===== src/rtl/vga_timing_gen.sv =====
// VGA raster timing generator: pixel enable, row/col counters,
// sync/blank decodes and an end-of-frame strobe.
module vga_timing_gen #(
    parameter int H_VISIBLE = 640,
    parameter int H_FRONT   = 16,
    parameter int H_SYNC    = 96,
    parameter int H_BACK    = 48,
    parameter int V_VISIBLE = 480,
    parameter int V_FRONT   = 10,
    parameter int V_SYNC    = 2,
    parameter int V_BACK    = 33,
    parameter int CLK_DIV   = 2
) (
    input  logic       CLOCK_50M,
    input  logic       reset_L,
    output logic       pix_en,
    output logic       HS,
    output logic       VS,
    output logic       blank,
    output logic [9:0] col,
    output logic [9:0] row,
    output logic       frame_end
);

    localparam int H_TOTAL = H_VISIBLE + H_FRONT + H_SYNC + H_BACK;
    localparam int V_TOTAL = V_VISIBLE + V_FRONT + V_SYNC + V_BACK;
    localparam int DW      = (CLK_DIV > 1) ? $clog2(CLK_DIV) : 1;

    localparam logic [DW-1:0] DIV_LAST = DW'(CLK_DIV - 1);
    localparam logic [9:0]    COL_LAST = 10'(H_TOTAL - 1);
    localparam logic [9:0]    ROW_LAST = 10'(V_TOTAL - 1);

    // 11-bit bounds so a sync pulse ending exactly at 1024 still decodes
    localparam logic [10:0] HS_START = 11'(H_VISIBLE + H_FRONT);
    localparam logic [10:0] HS_END   = 11'(H_VISIBLE + H_FRONT + H_SYNC);
    localparam logic [10:0] VS_START = 11'(V_VISIBLE + V_FRONT);
    localparam logic [10:0] VS_END   = 11'(V_VISIBLE + V_FRONT + V_SYNC);
    localparam logic [10:0] H_VIS    = 11'(H_VISIBLE);
    localparam logic [10:0] V_VIS    = 11'(V_VISIBLE);

    if (H_TOTAL > 1024 || V_TOTAL > 1024 || CLK_DIV < 1) begin : g_bad_params
        $error("vga_timing_gen: totals must be <= 1024 and CLK_DIV >= 1");
    end

    logic [DW-1:0] div;
    logic          col_last;
    logic          row_last;
    logic [10:0]   col_x;
    logic [10:0]   row_x;

    assign col_last = (col == COL_LAST);
    assign row_last = (row == ROW_LAST);
    assign col_x    = {1'b0, col};
    assign row_x    = {1'b0, row};

    // Clock divider: wraps after CLK_DIV-1, pix_en marks the last phase
    always_ff @(posedge CLOCK_50M or negedge reset_L) begin
        if (!reset_L) begin
            div <= '0;
        end else if (div == DIV_LAST) begin
            div <= '0;
        end else begin
            div <= div + DW'(1);
        end
    end

    // Raster counters: col every pixel, row at end of each line
    always_ff @(posedge CLOCK_50M or negedge reset_L) begin
        if (!reset_L) begin
            col <= '0;
            row <= '0;
        end else if (pix_en) begin
            if (col_last) begin
                col <= '0;
                row <= row_last ? 10'd0 : row + 10'd1;
            end else begin
                col <= col + 10'd1;
            end
        end
    end

    // Zero-latency decodes from the counter registers
    always_comb begin
        pix_en    = (div == DIV_LAST);
        HS        = 1'b1;
        VS        = 1'b1;
        blank     = 1'b0;
        frame_end = 1'b0;
        if (col_x >= HS_START && col_x < HS_END) begin
            HS = 1'b0;
        end
        if (row_x >= VS_START && row_x < VS_END) begin
            VS = 1'b0;
        end
        if (col_x >= H_VIS || row_x >= V_VIS) begin
            blank = 1'b1;
        end
        frame_end = pix_en & col_last & row_last;
    end

endmodule

===== config.mk =====
export PLATFORM = ihp-sg13g2
export DESIGN_NAME = vga_timing_gen
export DESIGN_NICKNAME = d
export VERILOG_FILES = /design/src/rtl/vga_timing_gen.sv
export SDC_FILE = /design/constraint.sdc
export NUM_CORES = 1
export LEC_CHECK = 0
export ABC_AREA = 1
export BUFFER_PORTS_ARGS = -buffer_cell sg13g2_buf_2
export CAP_MARGIN = 20
export CORE_MARGIN = 20
export CORE_UTILIZATION = 48
export DETAILED_ROUTE_END_ITERATION = 10
export PLACE_DENSITY = 0.76
export SYNTH_ARGS = -nofsm -noshare
export SYNTH_HDL_FRONTEND = slang
export SYNTH_SLANG_ARGS = --single-unit

===== constraint.sdc =====
create_clock -name CLOCK_50M -period 1.1 [get_ports CLOCK_50M]
set_clock_uncertainty 0.1 [all_clocks]
set_input_delay 0.165 -clock CLOCK_50M [delete_from_list [all_inputs] [get_ports CLOCK_50M]]
set_output_delay 0.165 -clock CLOCK_50M [all_outputs]
set_load 0.05 [all_outputs]

===== ihp-sg13g2_excerpts/config.mk =====
# Excerpt of ihp-sg13g2/config.mk
# The design's config.mk overrides what is set with ?=.
export DONT_USE_CELLS += \
sg13g2_lgcp_1 \
sg13g2_sighold \
sg13g2_slgcp_1 \
sg13g2_dfrbp_2
export IO_PLACER_V ?= Metal2
export IO_PLACER_H ?= Metal3
export MIN_ROUTING_LAYER    ?= Metal2
export MAX_ROUTING_LAYER    ?= Metal5

===== ihp-sg13g2_excerpts/tech.lef =====
# Excerpt of ihp-sg13g2/lef/sg13g2_tech.lef
LAYER Metal1
  TYPE ROUTING ;
  DIRECTION HORIZONTAL ;
  PITCH 0.42 ;
  WIDTH 0.16 ;
END Metal1
LAYER Metal2
  TYPE ROUTING ;
  DIRECTION VERTICAL ;
  PITCH 0.48 ;
  WIDTH 0.20 ;
END Metal2
LAYER Metal3
  TYPE ROUTING ;
  DIRECTION HORIZONTAL ;
  PITCH 0.42 ;
  WIDTH 0.20 ;
END Metal3
LAYER Metal4
  TYPE ROUTING ;
  DIRECTION VERTICAL ;
  PITCH 0.48 ;
  WIDTH 0.20 ;
END Metal4
LAYER Metal5
  TYPE ROUTING ;
  DIRECTION HORIZONTAL ;
  PITCH 0.42 ;
  WIDTH 0.20 ;
END Metal5
# Excerpt of ihp-sg13g2/lef/sg13g2_stdcell.lef
SITE CoreSite
  CLASS CORE ;
  SIZE 0.48 BY 3.78 ;
END CoreSite

===== ihp-sg13g2_excerpts/setRC.tcl =====
# Excerpt of ihp-sg13g2/setRC.tcl
# Resistance in kohm and capacitance in pF, per um of wire. Final timing uses extracted values instead.
set_layer_rc -layer Metal2 -resistance 2.53519E-03 -capacitance 1.69121E-04
set_layer_rc -layer Metal3 -resistance 1.54329E-03 -capacitance 1.82832E-04
set_layer_rc -layer Metal4 -resistance 6.31424E-04 -capacitance 1.66454E-04
set_layer_rc -layer Metal5 -resistance 6.84051E-04 -capacitance 8.57431E-05
set_wire_rc -signal -resistance 2.07259E-03 -capacitance 1.73072E-04
set_wire_rc -clock -resistance 2.48603E-03 -capacitance 1.44812E-04

===== ihp-sg13g2_excerpts/cells.lib =====
/* An excerpt, not the whole library; the values are those that the flow read. It holds, for a
   selection of cell families, the type with the most instances after synthesis of run 1. It also
   covers part of the worst setup path after layout of run 1. Some of that path's arcs have their
   delay table, in full. Everything else is left out. */
/* ihp-sg13g2/lib/sg13g2_stdcell_typ_1p20V_25C.lib */
library (sg13g2_stdcell_typ_1p20V_25C) {
  delay_model : table_lookup;
  capacitive_load_unit (1,pf);
  leakage_power_unit : "1pW";
  time_unit : "1ns";
  voltage_unit : "1V";
  nom_temperature : 25;
  nom_voltage : 1.2;
  operating_conditions (sg13g2_stdcell_typ_1p20V_25C) {
    process : 1;
    temperature : 25;
    voltage : 1.2;
  }
  lu_table_template (TIMING_DELAY_7x7ds1) {
    variable_1 : input_net_transition;
    variable_2 : total_output_net_capacitance;
  }
  cell (sg13g2_a21oi_2) {
    area : 14.5152;
    pin (Y) {
      direction : "output";
      function : "!((A1*A2)+B1)";
      max_capacitance : 0.6;
      timing () {
        related_pin : "A1";
        timing_sense : negative_unate;
        timing_type : combinational;
        cell_rise (TIMING_DELAY_7x7ds1) {
          index_1 ("0.0186, 0.0966, 0.174, 0.3294, 0.6408, 1.263, 2.5074");
          index_2 ("0.001, 0.0468, 0.078, 0.1296, 0.216, 0.36, 0.6");
          values ( \
            "0.0426892, 0.17852, 0.269002, 0.418546, 0.668609, 1.08553, 1.78121", \
            "0.0672979, 0.210893, 0.301835, 0.45173, 0.702437, 1.11971, 1.81559", \
            "0.0802396, 0.238021, 0.330107, 0.480263, 0.7311, 1.14825, 1.84389", \
            "0.0951889, 0.285704, 0.384, 0.537452, 0.789222, 1.20678, 1.90207", \
            "0.110399, 0.361723, 0.476112, 0.64425, 0.905577, 1.32634, 2.02224", \
            "0.124845, 0.46811, 0.612654, 0.813549, 1.10723, 1.55231, 2.25791", \
            "0.1438, 0.608124, 0.804323, 1.06648, 1.4228, 1.93615, 2.69882" \
          );
        }
      }
    }
    pin (A1) {
      direction : "input";
      capacitance : 0.00581304;
      rise_capacitance : 0.00575811;
      fall_capacitance : 0.00586796;
    }
    pin (A2) {
      direction : "input";
      capacitance : 0.00608028;
      rise_capacitance : 0.00617136;
      fall_capacitance : 0.0059892;
    }
    pin (B1) {
      direction : "input";
      capacitance : 0.00564011;
      rise_capacitance : 0.00578165;
      fall_capacitance : 0.00549856;
    }
  }
  cell (sg13g2_buf_2) {
    area : 9.072;
    pin (X) {
      direction : "output";
      function : "A";
      max_capacitance : 0.6;
      timing () {
        related_pin : "A";
        timing_sense : positive_unate;
        timing_type : combinational;
        cell_fall (TIMING_DELAY_7x7ds1) {
          index_1 ("0.0186, 0.0966, 0.174, 0.3294, 0.6408, 1.263, 2.5074");
          index_2 ("0.001, 0.0468, 0.078, 0.1296, 0.216, 0.36, 0.6");
          values ( \
            "0.0610477, 0.122568, 0.157706, 0.215185, 0.311077, 0.470558, 0.736255", \
            "0.0973287, 0.160149, 0.195372, 0.252816, 0.348678, 0.508213, 0.773823", \
            "0.121182, 0.185907, 0.221283, 0.278717, 0.374545, 0.533945, 0.799671", \
            "0.154834, 0.224317, 0.259635, 0.317004, 0.4127, 0.572011, 0.837483", \
            "0.200369, 0.278554, 0.314848, 0.371552, 0.466412, 0.625818, 0.890958", \
            "0.25536, 0.348347, 0.386094, 0.442896, 0.537948, 0.696205, 0.961124", \
            "0.323575, 0.436744, 0.478766, 0.539276, 0.635419, 0.794093, 1.05872" \
          );
        }
      }
    }
    pin (A) {
      direction : "input";
      capacitance : 0.00261926;
      rise_capacitance : 0.002663;
      fall_capacitance : 0.00257552;
    }
  }
  cell (sg13g2_dfrbpq_1) {
    area : 48.9888;
    cell_leakage_power : 510.516;
    pin (Q) {
      direction : "output";
      function : "IQ";
      max_capacitance : 0.3;
    }
    pin (CLK) {
      direction : "input";
      capacitance : 0.00276968;
      rise_capacitance : 0.00296935;
      fall_capacitance : 0.00253673;
    }
    pin (D) {
      direction : "input";
      capacitance : 0.00141962;
      rise_capacitance : 0.00140953;
      fall_capacitance : 0.00142972;
    }
    pin (RESET_B) {
      direction : "input";
      capacitance : 0.00508666;
      rise_capacitance : 0.00509659;
      fall_capacitance : 0.00507838;
    }
    ff (IQ,IQN) {
      clear : "RESET_B'";
      clocked_on : "CLK";
      next_state : "D";
    }
  }
  cell (sg13g2_dfrbpq_2) {
    area : 50.8032;
    pin (Q) {
      direction : "output";
      function : "IQ";
      max_capacitance : 0.6;
      timing () {
        related_pin : "CLK";
        timing_sense : non_unate;
        timing_type : rising_edge;
        cell_rise (TIMING_DELAY_7x7ds1) {
          index_1 ("0.0186, 0.0966, 0.174, 0.3294, 0.6408, 1.263, 2.5074");
          index_2 ("0.001, 0.0468, 0.078, 0.1296, 0.216, 0.36, 0.6");
          values ( \
            "0.167479, 0.239245, 0.282804, 0.354412, 0.474129, 0.673521, 1.006", \
            "0.205028, 0.276785, 0.320311, 0.392013, 0.511729, 0.711206, 1.04357", \
            "0.230715, 0.302456, 0.345941, 0.417511, 0.537241, 0.736556, 1.0695", \
            "0.269105, 0.340814, 0.384362, 0.455974, 0.575667, 0.774967, 1.10725", \
            "0.3243, 0.396061, 0.439583, 0.511148, 0.630938, 0.830225, 1.16242", \
            "0.400433, 0.47233, 0.515871, 0.587529, 0.707205, 0.906748, 1.23883", \
            "0.502744, 0.575123, 0.618683, 0.690349, 0.810033, 1.00941, 1.34157" \
          );
        }
      }
    }
    pin (CLK) {
      direction : "input";
      capacitance : 0.00277906;
      rise_capacitance : 0.00297907;
      fall_capacitance : 0.00254571;
    }
    pin (D) {
      direction : "input";
      capacitance : 0.00142328;
      rise_capacitance : 0.00141333;
      fall_capacitance : 0.00143324;
    }
    pin (RESET_B) {
      direction : "input";
      capacitance : 0.00513072;
      rise_capacitance : 0.00514108;
      fall_capacitance : 0.00512209;
    }
    ff (IQ,IQN) {
      clear : "RESET_B'";
      clocked_on : "CLK";
      next_state : "D";
    }
  }
  cell (sg13g2_inv_1) {
    area : 5.4432;
    cell_leakage_power : 63.0032;
    pin (Y) {
      direction : "output";
      function : "!(A)";
      max_capacitance : 0.3;
    }
    pin (A) {
      direction : "input";
      capacitance : 0.00286745;
      rise_capacitance : 0.0029192;
      fall_capacitance : 0.00281571;
    }
  }
  cell (sg13g2_nand2_1) {
    area : 7.2576;
    cell_leakage_power : 81.2456;
    pin (Y) {
      direction : "output";
      function : "!(A*B)";
      max_capacitance : 0.3;
    }
    pin (A) {
      direction : "input";
      capacitance : 0.00288593;
      rise_capacitance : 0.00292764;
      fall_capacitance : 0.00284422;
    }
    pin (B) {
      direction : "input";
      capacitance : 0.00297812;
      rise_capacitance : 0.00309603;
      fall_capacitance : 0.0028602;
    }
  }
  cell (sg13g2_nor2_1) {
    area : 7.2576;
    cell_leakage_power : 82.9235;
    pin (Y) {
      direction : "output";
      function : "!(A+B)";
      max_capacitance : 0.3;
    }
    pin (A) {
      direction : "input";
      capacitance : 0.00304068;
      rise_capacitance : 0.00301218;
      fall_capacitance : 0.00306918;
    }
    pin (B) {
      direction : "input";
      capacitance : 0.00291906;
      rise_capacitance : 0.00299277;
      fall_capacitance : 0.00284534;
    }
  }
}

-- The excerpt's cells in the synthesized netlist of run 1
- instances and area (cell type ; count ; area (µm²)):
    nand2_1 ; 22 ; 159.7
    dfrbpq_1 ; 21 ; 1028.8
    inv_1 ; 19 ; 103.4
    nor2_1 ; 14 ; 101.6
    types not in the excerpt (15) ; 54 ; 571.5
    all cells ; 130 ; 1965.0

-- Slew, load and delay along the final worst setup path of run 1
Loads are pin plus wire capacitance. Wire resistance can move a delay away from a plain table lookup.
- path type: register to register
- clock arrival at the launching flip-flop: 0.1964 ns
- arc by arc (cell type ; pins ; transitions ; input wire delay (ns) ; input slew (ns) ; fanout ; output load (pF) ; cell delay (ns)):
    dfrbpq_2 ; CLK->Q ; rise->rise ; 0.0000 ; 0.0661 ; 2 ; 0.0099 ; 0.2043
    nand3_1 ; C->Y ; rise->fall ; 0.0001 ; 0.0346 ; 2 ; 0.0106 ; 0.1208
    nor2_2 ; B->Y ; fall->rise ; 0.0001 ; 0.1088 ; 2 ; 0.0138 ; 0.1014
    nand2_2 ; A->Y ; rise->fall ; 0.0002 ; 0.0850 ; 2 ; 0.0098 ; 0.0683
    buf_1 ; A->X ; fall->fall ; 0.0000 ; 0.0507 ; 1 ; 0.0034 ; 0.0723
    buf_1 ; A->X ; fall->fall ; 0.0000 ; 0.0220 ; 1 ; 0.0056 ; 0.0654
    buf_2 ; A->X ; fall->fall ; 0.0001 ; 0.0268 ; 1 ; 0.0061 ; 0.0717
    buf_1 ; A->X ; fall->fall ; 0.0001 ; 0.0229 ; 1 ; 0.0060 ; 0.0670
    buf_1 ; A->X ; fall->fall ; 0.0001 ; 0.0282 ; 1 ; 0.0056 ; 0.0680
    buf_1 ; A->X ; fall->fall ; 0.0001 ; 0.0270 ; 1 ; 0.0066 ; 0.0699
    buf_1 ; A->X ; fall->fall ; 0.0001 ; 0.0297 ; 1 ; 0.0035 ; 0.0634
    buf_1 ; A->X ; fall->fall ; 0.0000 ; 0.0213 ; 1 ; 0.0099 ; 0.0758
    a21oi_2 ; A1->Y ; fall->rise ; 0.0001 ; 0.0394 ; 1 ; 0.0077 ; 0.0694
- arrival time: 1.3151 ns
- required time: 1.0719 ns
- path slack: -0.2433 ns

==> Implementation_results.wiki, run 1 <==
{| class="wikitable"
! Metric !! Value
|-
| Clock group share of total power || 0.217
|-
| Layout overhead on the synthesized area || 60.2%
|-
| Number of global-route vias before repair || between 1000 and 1500
|-
| All-Layer GR Usage || 0.0658
|-
| Final net count || 237
|-
| Tapcell count || 0
|-
| Net switching fraction of the power || 0.149
|-
| Share of the cycle needed by the critical path after routing || 1.22
|-
| Status || finished with violations
|-
| Post-synthesis share of cell area spent on and, or, nand and nor gates || 0.309
|-
| Required time of the worst setup path || approximately 1.1 ns
|-
| Number of pins exceeding their max-slew limit in the final report || 0
|-
| Filler cell count || 129
|-
| Number of buffers added on ports || 26
|-
| Antenna-violating nets left || 0
|-
| Clock latency of the later-clocked register in the worst-skew pair || 0.21 ns
|-
| Detail-routed via count per cell || about 5.7
|-
| Fraction of layout instances using a drive strength above 1 || 0.466
|-
| Post-layout util || 0.821
|-
| Most frequent cells in the layout || buf_1, buf_2, dfrbpq_2, inv_1, nand2_1
|-
| Number of warning messages in the yosys log || 1
|-
| Portion of total power attributed to sequential cells || 0.773
|-
| Initial drt markers || 135
|-
| Synthesized Nets || 132
|-
| TritonCTS Buffers || 5
|-
| Largest net degree at the start of global routing || 8
|-
| Total Routed Length || 5710 um
|-
| CTS tree || done
|-
| Setup repair after global routing missed its margin || yes
|-
| Die Width || 104 um
|-
| Worst-path maximum fanout || 2
|-
| Num ports || 27
|-
| Failing checks || negative setup slack
|-
| Routability Congestion || 0.502
|-
| CP Launch Type || flip-flop
|-
| Internal power component || 1110 uW
|-
| Sequential-to-total area share from yosys stat || 0.524
|-
| Synthesis-stage register bit count || 21
|-
| Standard cell core area || around 3800 sq um
|-
| Via count of the routed design || 1342
|-
| Portion of netlist area occupied by mux cells || 0
|-
| Pins over their fanout limit || 0
|-
| TNS Setup || -1.46 ns
|-
| Xor and xnor fraction of the mapped netlist area || 0.0665
|-
| Wire length of the first global-routing pass || 7670 um
|-
| Distinct cell type count of the synthesized netlist || 19
|-
| Most frequent standard cell in the layout excluding fill and tap cells || buf_1
|-
| Gate power share || 0.010
|-
| Share of the synthesized area in compound gates (AO/OA/AOI/OAI) || 0.0425
|-
| Max clock buf depth || 2
|-
| Final Critical Period || 1.34 ns
|-
| Effective utilization at floorplan || 0.513
|-
| Power Dens Cells || 416 nW/um^2
|-
| Remaining design rule violation count || 0
|-
| Die footprint || 10800 sq um
|-
| WP data arrival || between 1 and 1.5 ns
|-
| Main combinational cell family by area after synthesis || simple AND/OR/NAND/NOR gates
|-
| Mapped cell area || just under 2000 sq um
|-
| Endpoints failing setup || 19
|-
| Number of cells in the design after placement || 190
|-
| Half-perimeter wire length of the detailed placement result || 3260 um
|-
| Die height || slightly above 100 um
|-
| Leak Pwr || 0.0730 uW
|-
| Clock slew at reported path FFs || roughly 0.08 ns
|-
| Max Cap Viol || 0
|-
| Count of mapped cells out of synthesis || 130
|-
| Mapped Avg Cell Area || ~15 sq um
|-
| Overflow left after global routing || 0
|-
| Rel. slew slack || 0.915
|-
| Number of antenna violations at the first check in global routing || 0
|-
| Worst slack at placement || -0.0259 ns
|-
| Cell chosen for the clock root || buf_2
|-
| Sink count of the clock tree || 21
|-
| Clock H-tree levels || 2
|-
| F_max || 744 MHz
|-
| Worst min-delay path class || in2async
|-
| Post-Layout Cell Count || 236
|-
| Number of antenna diodes || 0
|-
| Number of buffers added to fix hold violations after cts || 0
|-
| Total Power || 1310 uW
|-
| Average wire per cell in the routed design || 24.2 um
|-
| Type of the worst setup path || reg2reg
|-
| Crit end category || flip-flop
|-
| Switching power total || 195 uW
|-
| Worst-Margin Slew || about 0.21 ns
|-
| Worst R2R Path Depth || 12
|-
| Number of hold-slack violations in the final timing report || 0
|-
| Maximum resistive drop on vdd || 4800 uV
|-
| Setup slack of the critical path after layout || -0.243 ns
|-
| # rows || 16
|-
| Number of detailed-routing iterations run before antenna repair || 4
|}
[worst max-delay path: stages (launching register included)]
cell and delay (ns):
dfrbpq_2 0.20, nand3_1 0.12, nor2_2 0.10, nand2_2 0.07
buf_1 0.07, buf_1 0.07, buf_2 0.07, buf_1 0.07
buf_1 0.07, buf_1 0.07, buf_1 0.06, buf_1 0.08
a21oi_2 0.07
[power groups by stage]
stage | clock (uW) | sequential (uW) | combinational (uW)
2_1_floorplan | 0 | 1030 | 0.0113
5_1_grt | 315 | 1010 | 14.9
3_5_place_dp | 0 | 1030 | 13.1
3_3_place_gp | 0 | 1030 | 12.7
6_report | 284 | 1010 | 13.2
4_1_cts | 278 | 1010 | 13.3
[cells by family after synthesis]
group | count (synthesis)
compound gates | 9
flops | 21
xor+xnor | 9
simple gates | 71
buf+inv | 20
[cells in the mapped netlist]
cell type / instances / area (sq um)
a21oi_1: 4 / 36.3
nand4_1: 5 / 54.4
nand2_1: 22 / 160
xor2_1: 3 / 43.5
nor4_1: 1 / 10.9
nor3_2: 1 / 16.3
nor3_1: 9 / 81.6
a22oi_1: 1 / 10.8
inv_4: 1 / 10.9
xnor2_1: 6 / 87.1
nor2_1: 14 / 102
nand3_1: 9 / 81.6
inv_1: 19 / 103
nor2_2: 4 / 43.5
o21ai_1: 4 / 36.3
dfrbpq_1: 21 / 1030
nand2_2: 2 / 21.8
nand2b_1: 2 / 18.1
nor2b_1: 2 / 18.1
[metal layers]
metal	vias to the layer above	wire length (um)	GRT usage
Metal3	84	2040	0.0827
Metal2	611	3080	0.194
Metal5	-	0	0
Metal4	0	584	0.00228
Metal1	647	-	-
[path summary, 6_finish.rpt]
check                      slack, ns     end  startpoint
min in group CLOCK_50M          0.23  col[2]      col[2]
max in group asynchronous       0.55  col[3]     reset_L
hold reg to reg                 0.23  col[2]      col[2]
setup / recovery               -0.24  col[5]      col[0]
setup reg to reg               -0.24  col[5]      col[0]
hold / removal                  0.06  row[2]     reset_L
[per-stage QoR]
| stage | hold WS, ns | instance area [sq um] |
|---|---|---|
| CTS | 0.0664 | 2970 |
| global placement | 0.194 | 2520 |
| finish | 0.0562 | 3150 |
| detailed placement | 0.199 | 2520 |
| global route | 0.0454 | 3150 |
| floorplan | 0.162 | 2030 |
[final cells by class]
cell class	count	area [sq um]	share of cell area
repair buffers	98	920	0.292
flip-flops and latches	21	1060	0.338
clock buffers	5	45.4	0.0144
multi-input cells	89	973	0.309
inverters	20	131	0.0415
clock inverters	3	16.3	0.00519
[state kept, by name (all words and copies together) (netlist names)]
| register | count |
|---|---|
| pix_en | 1 |
| col | 10 |
| row | 10 |
[timing repair]
item,4_1_cts,5_1_grt
gates cloned,0,0
endpoints found under the hold margin,0,0
setup endpoints to repair,10,20
pin swaps,10,15
setup buffers,68,16
resized for setup,24,33
Power figures use the tool's default switching activity.
==> inputs of run 2 (changes only) <==
--- a/config.mk
+++ b/config.mk
@@ -9,9 +9,10 @@
 export BUFFER_PORTS_ARGS = -buffer_cell sg13g2_buf_2
 export CAP_MARGIN = 20
 export CORE_MARGIN = 20
-export CORE_UTILIZATION = 48
+export CORE_UTILIZATION = 50
+export CTS_BUF_LIST = sg13g2_buf_2 sg13g2_buf_4 sg13g2_buf_8
 export DETAILED_ROUTE_END_ITERATION = 10
-export PLACE_DENSITY = 0.76
+export PLACE_DENSITY = 0.79
 export SYNTH_ARGS = -nofsm -noshare
 export SYNTH_HDL_FRONTEND = slang
 export SYNTH_SLANG_ARGS = --single-unit
==> Implementation_results.wiki, run 2 (same netlist as run 1, synthesis figures left out) <==
{| class="wikitable"
! Metric !! Value
|-
| Total Power || 1300 uW (-0.51%)
|-
| Filler cell count || 102 (-21%)
|-
| Clock group share of total power || 0.212 (-0.005)
|-
| Worst reg2reg path endpoint || row[5]
|-
| Most frequent cells in the layout || buf_1, buf_2, dfrbpq_2, inv_1, nand2_1
|-
| Status || finished with violations
|-
| Power Dens Cells || 415 nW/um^2 (-0.10%)
|-
| CP Launch Type || flip-flop
|-
| Leak Pwr || 0.0567 uW (-22%)
|-
| Final Critical Period || 1.32 ns (-0.0214 ns)
|-
| Cell chosen for the clock root || buf_2
|-
| Worst min-delay path class || in2async
|-
| Number of hold-slack violations in the final timing report || 0 (unchanged)
|-
| Number of buffers added to fix hold violations after cts || 0 (unchanged)
|-
| Number of pins exceeding their max-slew limit in the final report || 0 (unchanged)
|-
| Largest net degree at the start of global routing || 9 (+1)
|-
| Maximum resistive drop on vdd || 5830 uV (+21%)
|-
| Effective utilization at floorplan || 0.555 (+0.0426)
|-
| Failing checks || negative setup slack
|-
| Max clock buf depth || 2 (unchanged)
|-
| Half-perimeter wire length of the detailed placement result || 3270 um (+0.26%)
|-
| F_max || 757 MHz (+1.6%)
|-
| Gate power share || 0.010 (about the same)
|-
| Crit-path cells || nand2_2 -> nor2_2 -> nand3_1 -> nor2_2 -> inv_4 -> buf_1 -> buf_8 -> buf_8 -> nor2_2 -> xnor2_1
|-
| Layout overhead on the synthesized area || 59.6%
|-
| Tapcell count || 0 (unchanged)
|-
| TritonCTS Buffers || 5 (unchanged)
|-
| Number of buffers added on ports || 26 (unchanged)
|-
| TNS Setup || -2.16 ns (-0.702 ns)
|-
| Number of global-route vias before repair || 1354 (+9.2%)
|-
| Number of antenna violations at the first check in global routing || 0 (unchanged)
|-
| Remaining design rule violation count || 0 (unchanged)
|-
| Rel. slew slack || 0.932 (+0.0165)
|-
| Net switching fraction of the power || 0.144 (-0.00500)
|-
| Post-layout util || 0.886 (+0.0647)
|-
| Clock H-tree levels || 2 (unchanged)
|-
| Die height || 103 um (-1.2%)
|-
| Most frequent standard cell in the layout excluding fill and tap cells || buf_1
|-
| Die Width || 103 um (-1.2%)
|-
| Worst R2R Path Depth || 10 (-2)
|-
| Fraction of layout instances using a drive strength above 1 || 0.474 (+0.00781)
|-
| Worst-path maximum fanout || 3 (+1)
|-
| Number of antenna diodes || 0 (unchanged)
|-
| Num ports || 27 (unchanged)
|-
| Required time of the worst setup path || 1.07 ns (about the same)
|-
| Wire length of the first global-routing pass || 8910 um (+16%)
|-
| Total Routed Length || 6300 um (+10%)
|-
| Sink count of the clock tree || 21 (unchanged)
|-
| Launch point of the worst path || col[8]
|-
| Antenna-violating nets left || 0 (unchanged)
|-
| Most used cell along the critical path || nor2_2
|-
| Switching power total || 187 uW (-3.8%)
|-
| # rows || 15 (-1)
|-
| Pins over their fanout limit || 0 (unchanged)
|-
| Setup repair after global routing missed its margin || yes
|-
| Initial drt markers || 163 (+21%)
|-
| Highest cell delay on the worst timing path || 0.21 ns (about the same)
|-
| CTS tree || done
|-
| RR Startpoint || col[8]
|-
| Detail-routed via count per cell || 6.10 (+7.2%)
|-
| Routability Congestion || 0.508 (+1.3%)
|-
| Final net count || 231 (-2.5%)
|-
| Number of detailed-routing iterations run before antenna repair || 4 (unchanged)
|-
| Endpoints failing setup || 17 (-2)
|-
| Max Cap Viol || 0 (unchanged)
|-
| Portion of total power attributed to sequential cells || 0.778 (+0.005)
|-
| Worst-Margin Slew || 0.171 ns (-0.0414 ns)
|-
| WP data arrival || 1.29 ns (-0.03 ns)
|-
| Type of the worst setup path || reg2reg
|-
| Share of the cycle needed by the critical path after routing || 1.20 (-0.0195)
|-
| All-Layer GR Usage || 0.0770 (+0.0112)
|-
| Setup slack on the worst flop-to-flop path || -0.22 ns (+0.02 ns)
|-
| Clock slew at reported path FFs || 0.07 ns (about the same)
|-
| Setup slack of the critical path after layout || -0.222 ns (+0.0214 ns)
|-
| Average wire per cell in the routed design || 27.4 um (+13%)
|-
| Number of cells in the design after placement || 191 (+0.53%)
|-
| Post-Layout Cell Count || 230 (-2.5%)
|-
| Via count of the routed design || 1402 (+4.5%)
|-
| Internal power component || 1110 uW (about the same)
|-
| Crit end category || flip-flop
|-
| Slowest cell on the critical path || dfrbpq_2
|-
| Die footprint || 10500 sq um (-2.5%)
|-
| Clock latency of the later-clocked register in the worst-skew pair || 0.20 ns (about the same)
|-
| Overflow left after global routing || 0 (unchanged)
|-
| Standard cell core area || 3540 sq um (-7.7%)
|}
## run 2: final cells by class
class	count	area, sq um	share of cell area
Sequential cell	21	1060	0.338
Multi-Input combinational cell	89	963	0.307
Timing Repair Buffer	92	916	0.292
Inverter	20	134	0.0428
Clock buffer	5	45.4	0.0145
Clock inverter	3	16.3	0.00521
## run 2: worst max-delay path by stage
stage                end  slack [ns]  cells past startpoint
2_1_floorplan     row[2]       -0.25                      7
3_3_place_gp   frame_end       0.004                      4
3_5_place_dp      row[8]       -0.05                      8
4_1_cts        frame_end       -0.16                      7
5_1_grt        frame_end       -0.31                      5
6_report          row[5]       -0.22                     10
## run 2: what timing repair did
item	4_1_cts	5_1_grt
endpoints found under the setup margin	13	18
gates resized for setup	33	30
pin swaps	13	20
setup buffers	29	20
gates cloned	0	0
## run 2: worst max-delay path: cells and delay by family (launching register included)
family | cells | cell delay (ns)
buffers and inverters | 4 | 0.27
xor gates and xnor gates | 1 | 0.11
and+or+nand+nor | 5 | 0.49
DFF | 1 | 0.21
## run 2: through the flow
step           hold WS [ns]  setup WS, ns  cell area, sq um
3_3_place_gp          0.205       0.00392              2530
5_1_grt              0.0907        -0.307              3140
4_1_cts               0.104        -0.159              2970
6_report              0.104        -0.222              3140
3_5_place_dp          0.210       -0.0537              2530
2_1_floorplan         0.162        -0.249              2030
## run 2: metal layers
| layer | global-route usage | routed length (um) | share of wire |
|---|---|---|---|
| Metal2 | 0.212 | 3080 | 0.49 |
| Metal3 | 0.0998 | 2390 | 0.38 |
| Metal4 | 0.0137 | 821 | 0.13 |
| Metal5 | 0 | 4 | 0.00064 |
## run 2: power groups by stage
stage	registers [uW]	logic [uW]	clock network, uW
after CTS	1010	13.3	273
final	1010	13.2	276
after global placement	1030	12.7	0
after detailed placement	1030	13.1	0
after floorplan	1030	0.0113	0
after global routing	1010	14.4	302
==> inputs of run 3 (changes only) <==
--- a/config.mk
+++ b/config.mk
@@ -7,12 +7,13 @@
 export LEC_CHECK = 0
 export ABC_AREA = 1
 export BUFFER_PORTS_ARGS = -buffer_cell sg13g2_buf_2
-export CAP_MARGIN = 20
+export CAP_MARGIN = 25
 export CORE_MARGIN = 20
-export CORE_UTILIZATION = 50
-export CTS_BUF_LIST = sg13g2_buf_2 sg13g2_buf_4 sg13g2_buf_8
+export CORE_UTILIZATION = 48
+export CTS_BUF_LIST = sg13g2_buf_16
 export DETAILED_ROUTE_END_ITERATION = 10
-export PLACE_DENSITY = 0.79
+export GPL_TIMING_DRIVEN = 0
+export PLACE_DENSITY = 0.76
 export SYNTH_ARGS = -nofsm -noshare
 export SYNTH_HDL_FRONTEND = slang
 export SYNTH_SLANG_ARGS = --single-unit
==> Implementation_results.wiki, run 3 (same netlist as run 1, synthesis figures left out) <==
{| class="wikitable"
! Metric !! Value
|-
| Placed cell areas || 2290 sq um (-9.4%)
|-
| Worst min-delay path class || reg2reg
|-
| Slowest cell on the critical path || dfrbpq_2
|-
| WP data arrival || 0.98 ns (-0.31 ns)
|-
| Clock H-tree levels || 2 (unchanged)
|-
| Effective utilization at floorplan || 0.513 (-0.0426)
|-
| Num ports || 27 (unchanged)
|-
| Global-route track usage on Metal4 || 0.00455 (-0.00916)
|-
| Maximum resistive drop on vdd || 11300 uV (+93%)
|-
| Total Routed Length || 4840 um (-23%)
|-
| Power Dens Cells || 661 nW/um^2 (+59%)
|-
| Max Cap Viol || 0 (unchanged)
|-
| TritonCTS Buffers || 5 (unchanged)
|-
| Largest net degree at the start of global routing || 9 (unchanged)
|-
| Termination of the worst setup path || frame_end
|-
| Initial drt markers || 145 (-11%)
|-
| # rows || 16 (+1)
|-
| Sink count of the clock tree || 21 (unchanged)
|-
| All-Layer GR Usage || 0.0605 (-0.0165)
|-
| Routed Metal3 length || 1820 um (-24%)
|-
| Worst-Margin Slew || 0.256 ns (+0.0849 ns)
|-
| Number of global-route vias before repair || 1120 (-17%)
|-
| RR Startpoint || col[9]
|-
| Crit-path cells || nand2_2 -> nor3_2 -> nand3_1 -> nor2_2 -> buf_8
|-
| Total Power || 1960 uW (+51%)
|-
| Number of buffers added on ports || 26 (unchanged)
|-
| Number of antenna violations at the first check in global routing || 0 (unchanged)
|-
| Die footprint || 10800 sq um (+2.5%)
|-
| Most frequent standard cell in the layout excluding fill and tap cells || buf_1
|-
| Filler cell count || 146 (+43%)
|-
| Final net count || 206 (-11%)
|-
| Post-layout util || 0.775 (-0.112)
|-
| Die height || 104 um (+1.3%)
|-
| Via count of the routed design || 1154 (-18%)
|-
| Setup slack on the worst flop-to-flop path || -0.11 ns (+0.11 ns)
|-
| Standard cell core area || 3830 sq um (+8.3%)
|-
| Clock slew at reported path FFs || 0.02 ns (-0.05 ns)
|-
| Metal4 Wirelength || 268 um (-67%)
|-
| Detailed-routing wirelength on Metal2 || 2750 um (-11%)
|-
| Layout overhead on the synthesized area || 51.1%
|-
| Routability Congestion || 0.501 (-1.5%)
|-
| CTS tree || done
|-
| Cell chosen for the clock root || buf_16
|-
| Status || finished with violations
|-
| Required time of the worst setup path || 0.83 ns (-0.24 ns)
|-
| Pins over their fanout limit || 0 (unchanged)
|-
| Setup slack of the critical path after layout || -0.141 ns (+0.0807 ns)
|-
| Die Width || 104 um (+1.3%)
|-
| Busiest layer in global routing || Metal2
|-
| Rel. slew slack || 0.898 (-0.0339)
|-
| Hold WS || 0.206 ns (+0.102 ns)
|-
| Worst R2R Path Depth || 10 (unchanged)
|-
| Highest cell delay on the worst timing path || 0.20 ns (about the same)
|-
| Wire length of the first global-routing pass || 7050 um (-21%)
|-
| Worst reg2reg path endpoint || row[4]
|-
| Overflow left after global routing || 0 (unchanged)
|-
| Average wire per cell in the routed design || 23.6 um (-14%)
|-
| CP Launch Type || flip-flop
|-
| Crit end category || output pin
|-
| Remaining design rule violation count || 0 (unchanged)
|-
| Share of the cycle needed by the critical path after routing || 1.13 (-0.0734)
|-
| Final standard cell area without fillers || 2970 sq um (-5.3%)
|-
| Number of antenna diodes || 0 (unchanged)
|-
| Number of hold-slack violations in the final timing report || 0 (unchanged)
|-
| Most frequent cells in the layout || buf_1, buf_2, dfrbpq_2, inv_1, nand2_1
|-
| Metal2 global-route usage || 0.170 (-0.0414)
|-
| Launch point of the worst path || row[3]
|-
| Type of the worst setup path || reg2out
|-
| Max clock buf depth || 2 (unchanged)
|-
| Tapcell count || 0 (unchanged)
|-
| Failing checks || negative setup slack
|-
| F_max || 806 MHz (+6.5%)
|-
| Final Critical Period || 1.24 ns (-0.0807 ns)
|-
| Number of pins exceeding their max-slew limit in the final report || 0 (unchanged)
|-
| Half-perimeter wire length of the detailed placement result || 2900 um (-11%)
|-
| Clock latency of the later-clocked register in the worst-skew pair || 0.13 ns (-0.07 ns)
|-
| Setup repair after global routing missed its margin || yes
|-
| Worst-path maximum fanout || 4 (+1)
|-
| Endpoints failing setup || 10 (-7)
|-
| Number of detailed-routing iterations run before antenna repair || 4 (unchanged)
|-
| Leak Pwr || 0.0815 uW (+44%)
|-
| Worst slack at placement || -0.253 ns (-0.199 ns)
|-
| Antenna-violating nets left || 0 (unchanged)
|-
| Number of buffers added to fix hold violations after cts || 0 (unchanged)
|-
| Fraction of layout instances using a drive strength above 1 || 0.449 (-0.0251)
|-
| Detail-routed via count per cell || 5.63 (-7.7%)
|-
| Grt Metal3 use || 0.0804 (-0.0194)
|}
-- run 3: cell count changes in the layout (fill, tap and decap cells not counted), moves of 2 or more --
cell	previous run	this run
a21oi_1	2	4
a21oi_2	2	0
buf_1	47	34
buf_16	0	5
buf_2	36	28
buf_4	4	2
buf_8	10	3
nor3_1	0	2
nor3_2	10	8
-- run 3: worst min path at each step --
stage / from / to / slack (ns) / depth (start not counted)
after floorplan: reset_L / col[2] / 0.16 / 0
after global placement: pix_en / pix_en / 0.18 / 1
after detailed placement: pix_en / pix_en / 0.18 / 1
after CTS: col[2] / col[2] / 0.20 / 1
after global routing: col[2] / col[2] / 0.22 / 1
final: col[2] / col[2] / 0.21 / 1
-- run 3: critical path, delay by kind of cell (launching register included) --
kind / cells / cell delay (ns)
flops: 1 / 0.20
buf+inv: 1 / 0.12
simple gates: 4 / 0.51
-- run 3: per-layer routing --
metal,vias to the layer above,part of all wire
Metal1,586,-
Metal5,-,0
Metal4,0,0.055
Metal3,50,0.38
Metal2,518,0.57
-- run 3: what timing repair did --
action	4_1_cts	5_1_grt
resized for setup	15	17
setup endpoints to repair	14	14
setup buffers	28	14
pin swaps	9	12
-- run 3: area by class of cell --
type	count	area, sq um	share of cell area
clock buffers	5	227	0.0764
clock inverters	3	16.3	0.00550
inverters	20	129	0.0434
multi-input cells	89	934	0.315
flip-flops and latches	21	1060	0.358
repair buffers	67	601	0.202
-- run 3: power by group --
group          internal [uW]  total, uW  switching (uW)
Sequential              1030       1030               0
Combinational           2.55       13.4            10.9
Clock                    669        924             254
Total                   1700       1960             265
-- run 3: stage by stage --
stage	setup TNS, ns	cells
after CTS	-0.199	193
after detailed placement	-1.38	159
after floorplan	-1.39	130
after global placement	-1.25	156
after global routing	-1.66	205
final	-0.684	205
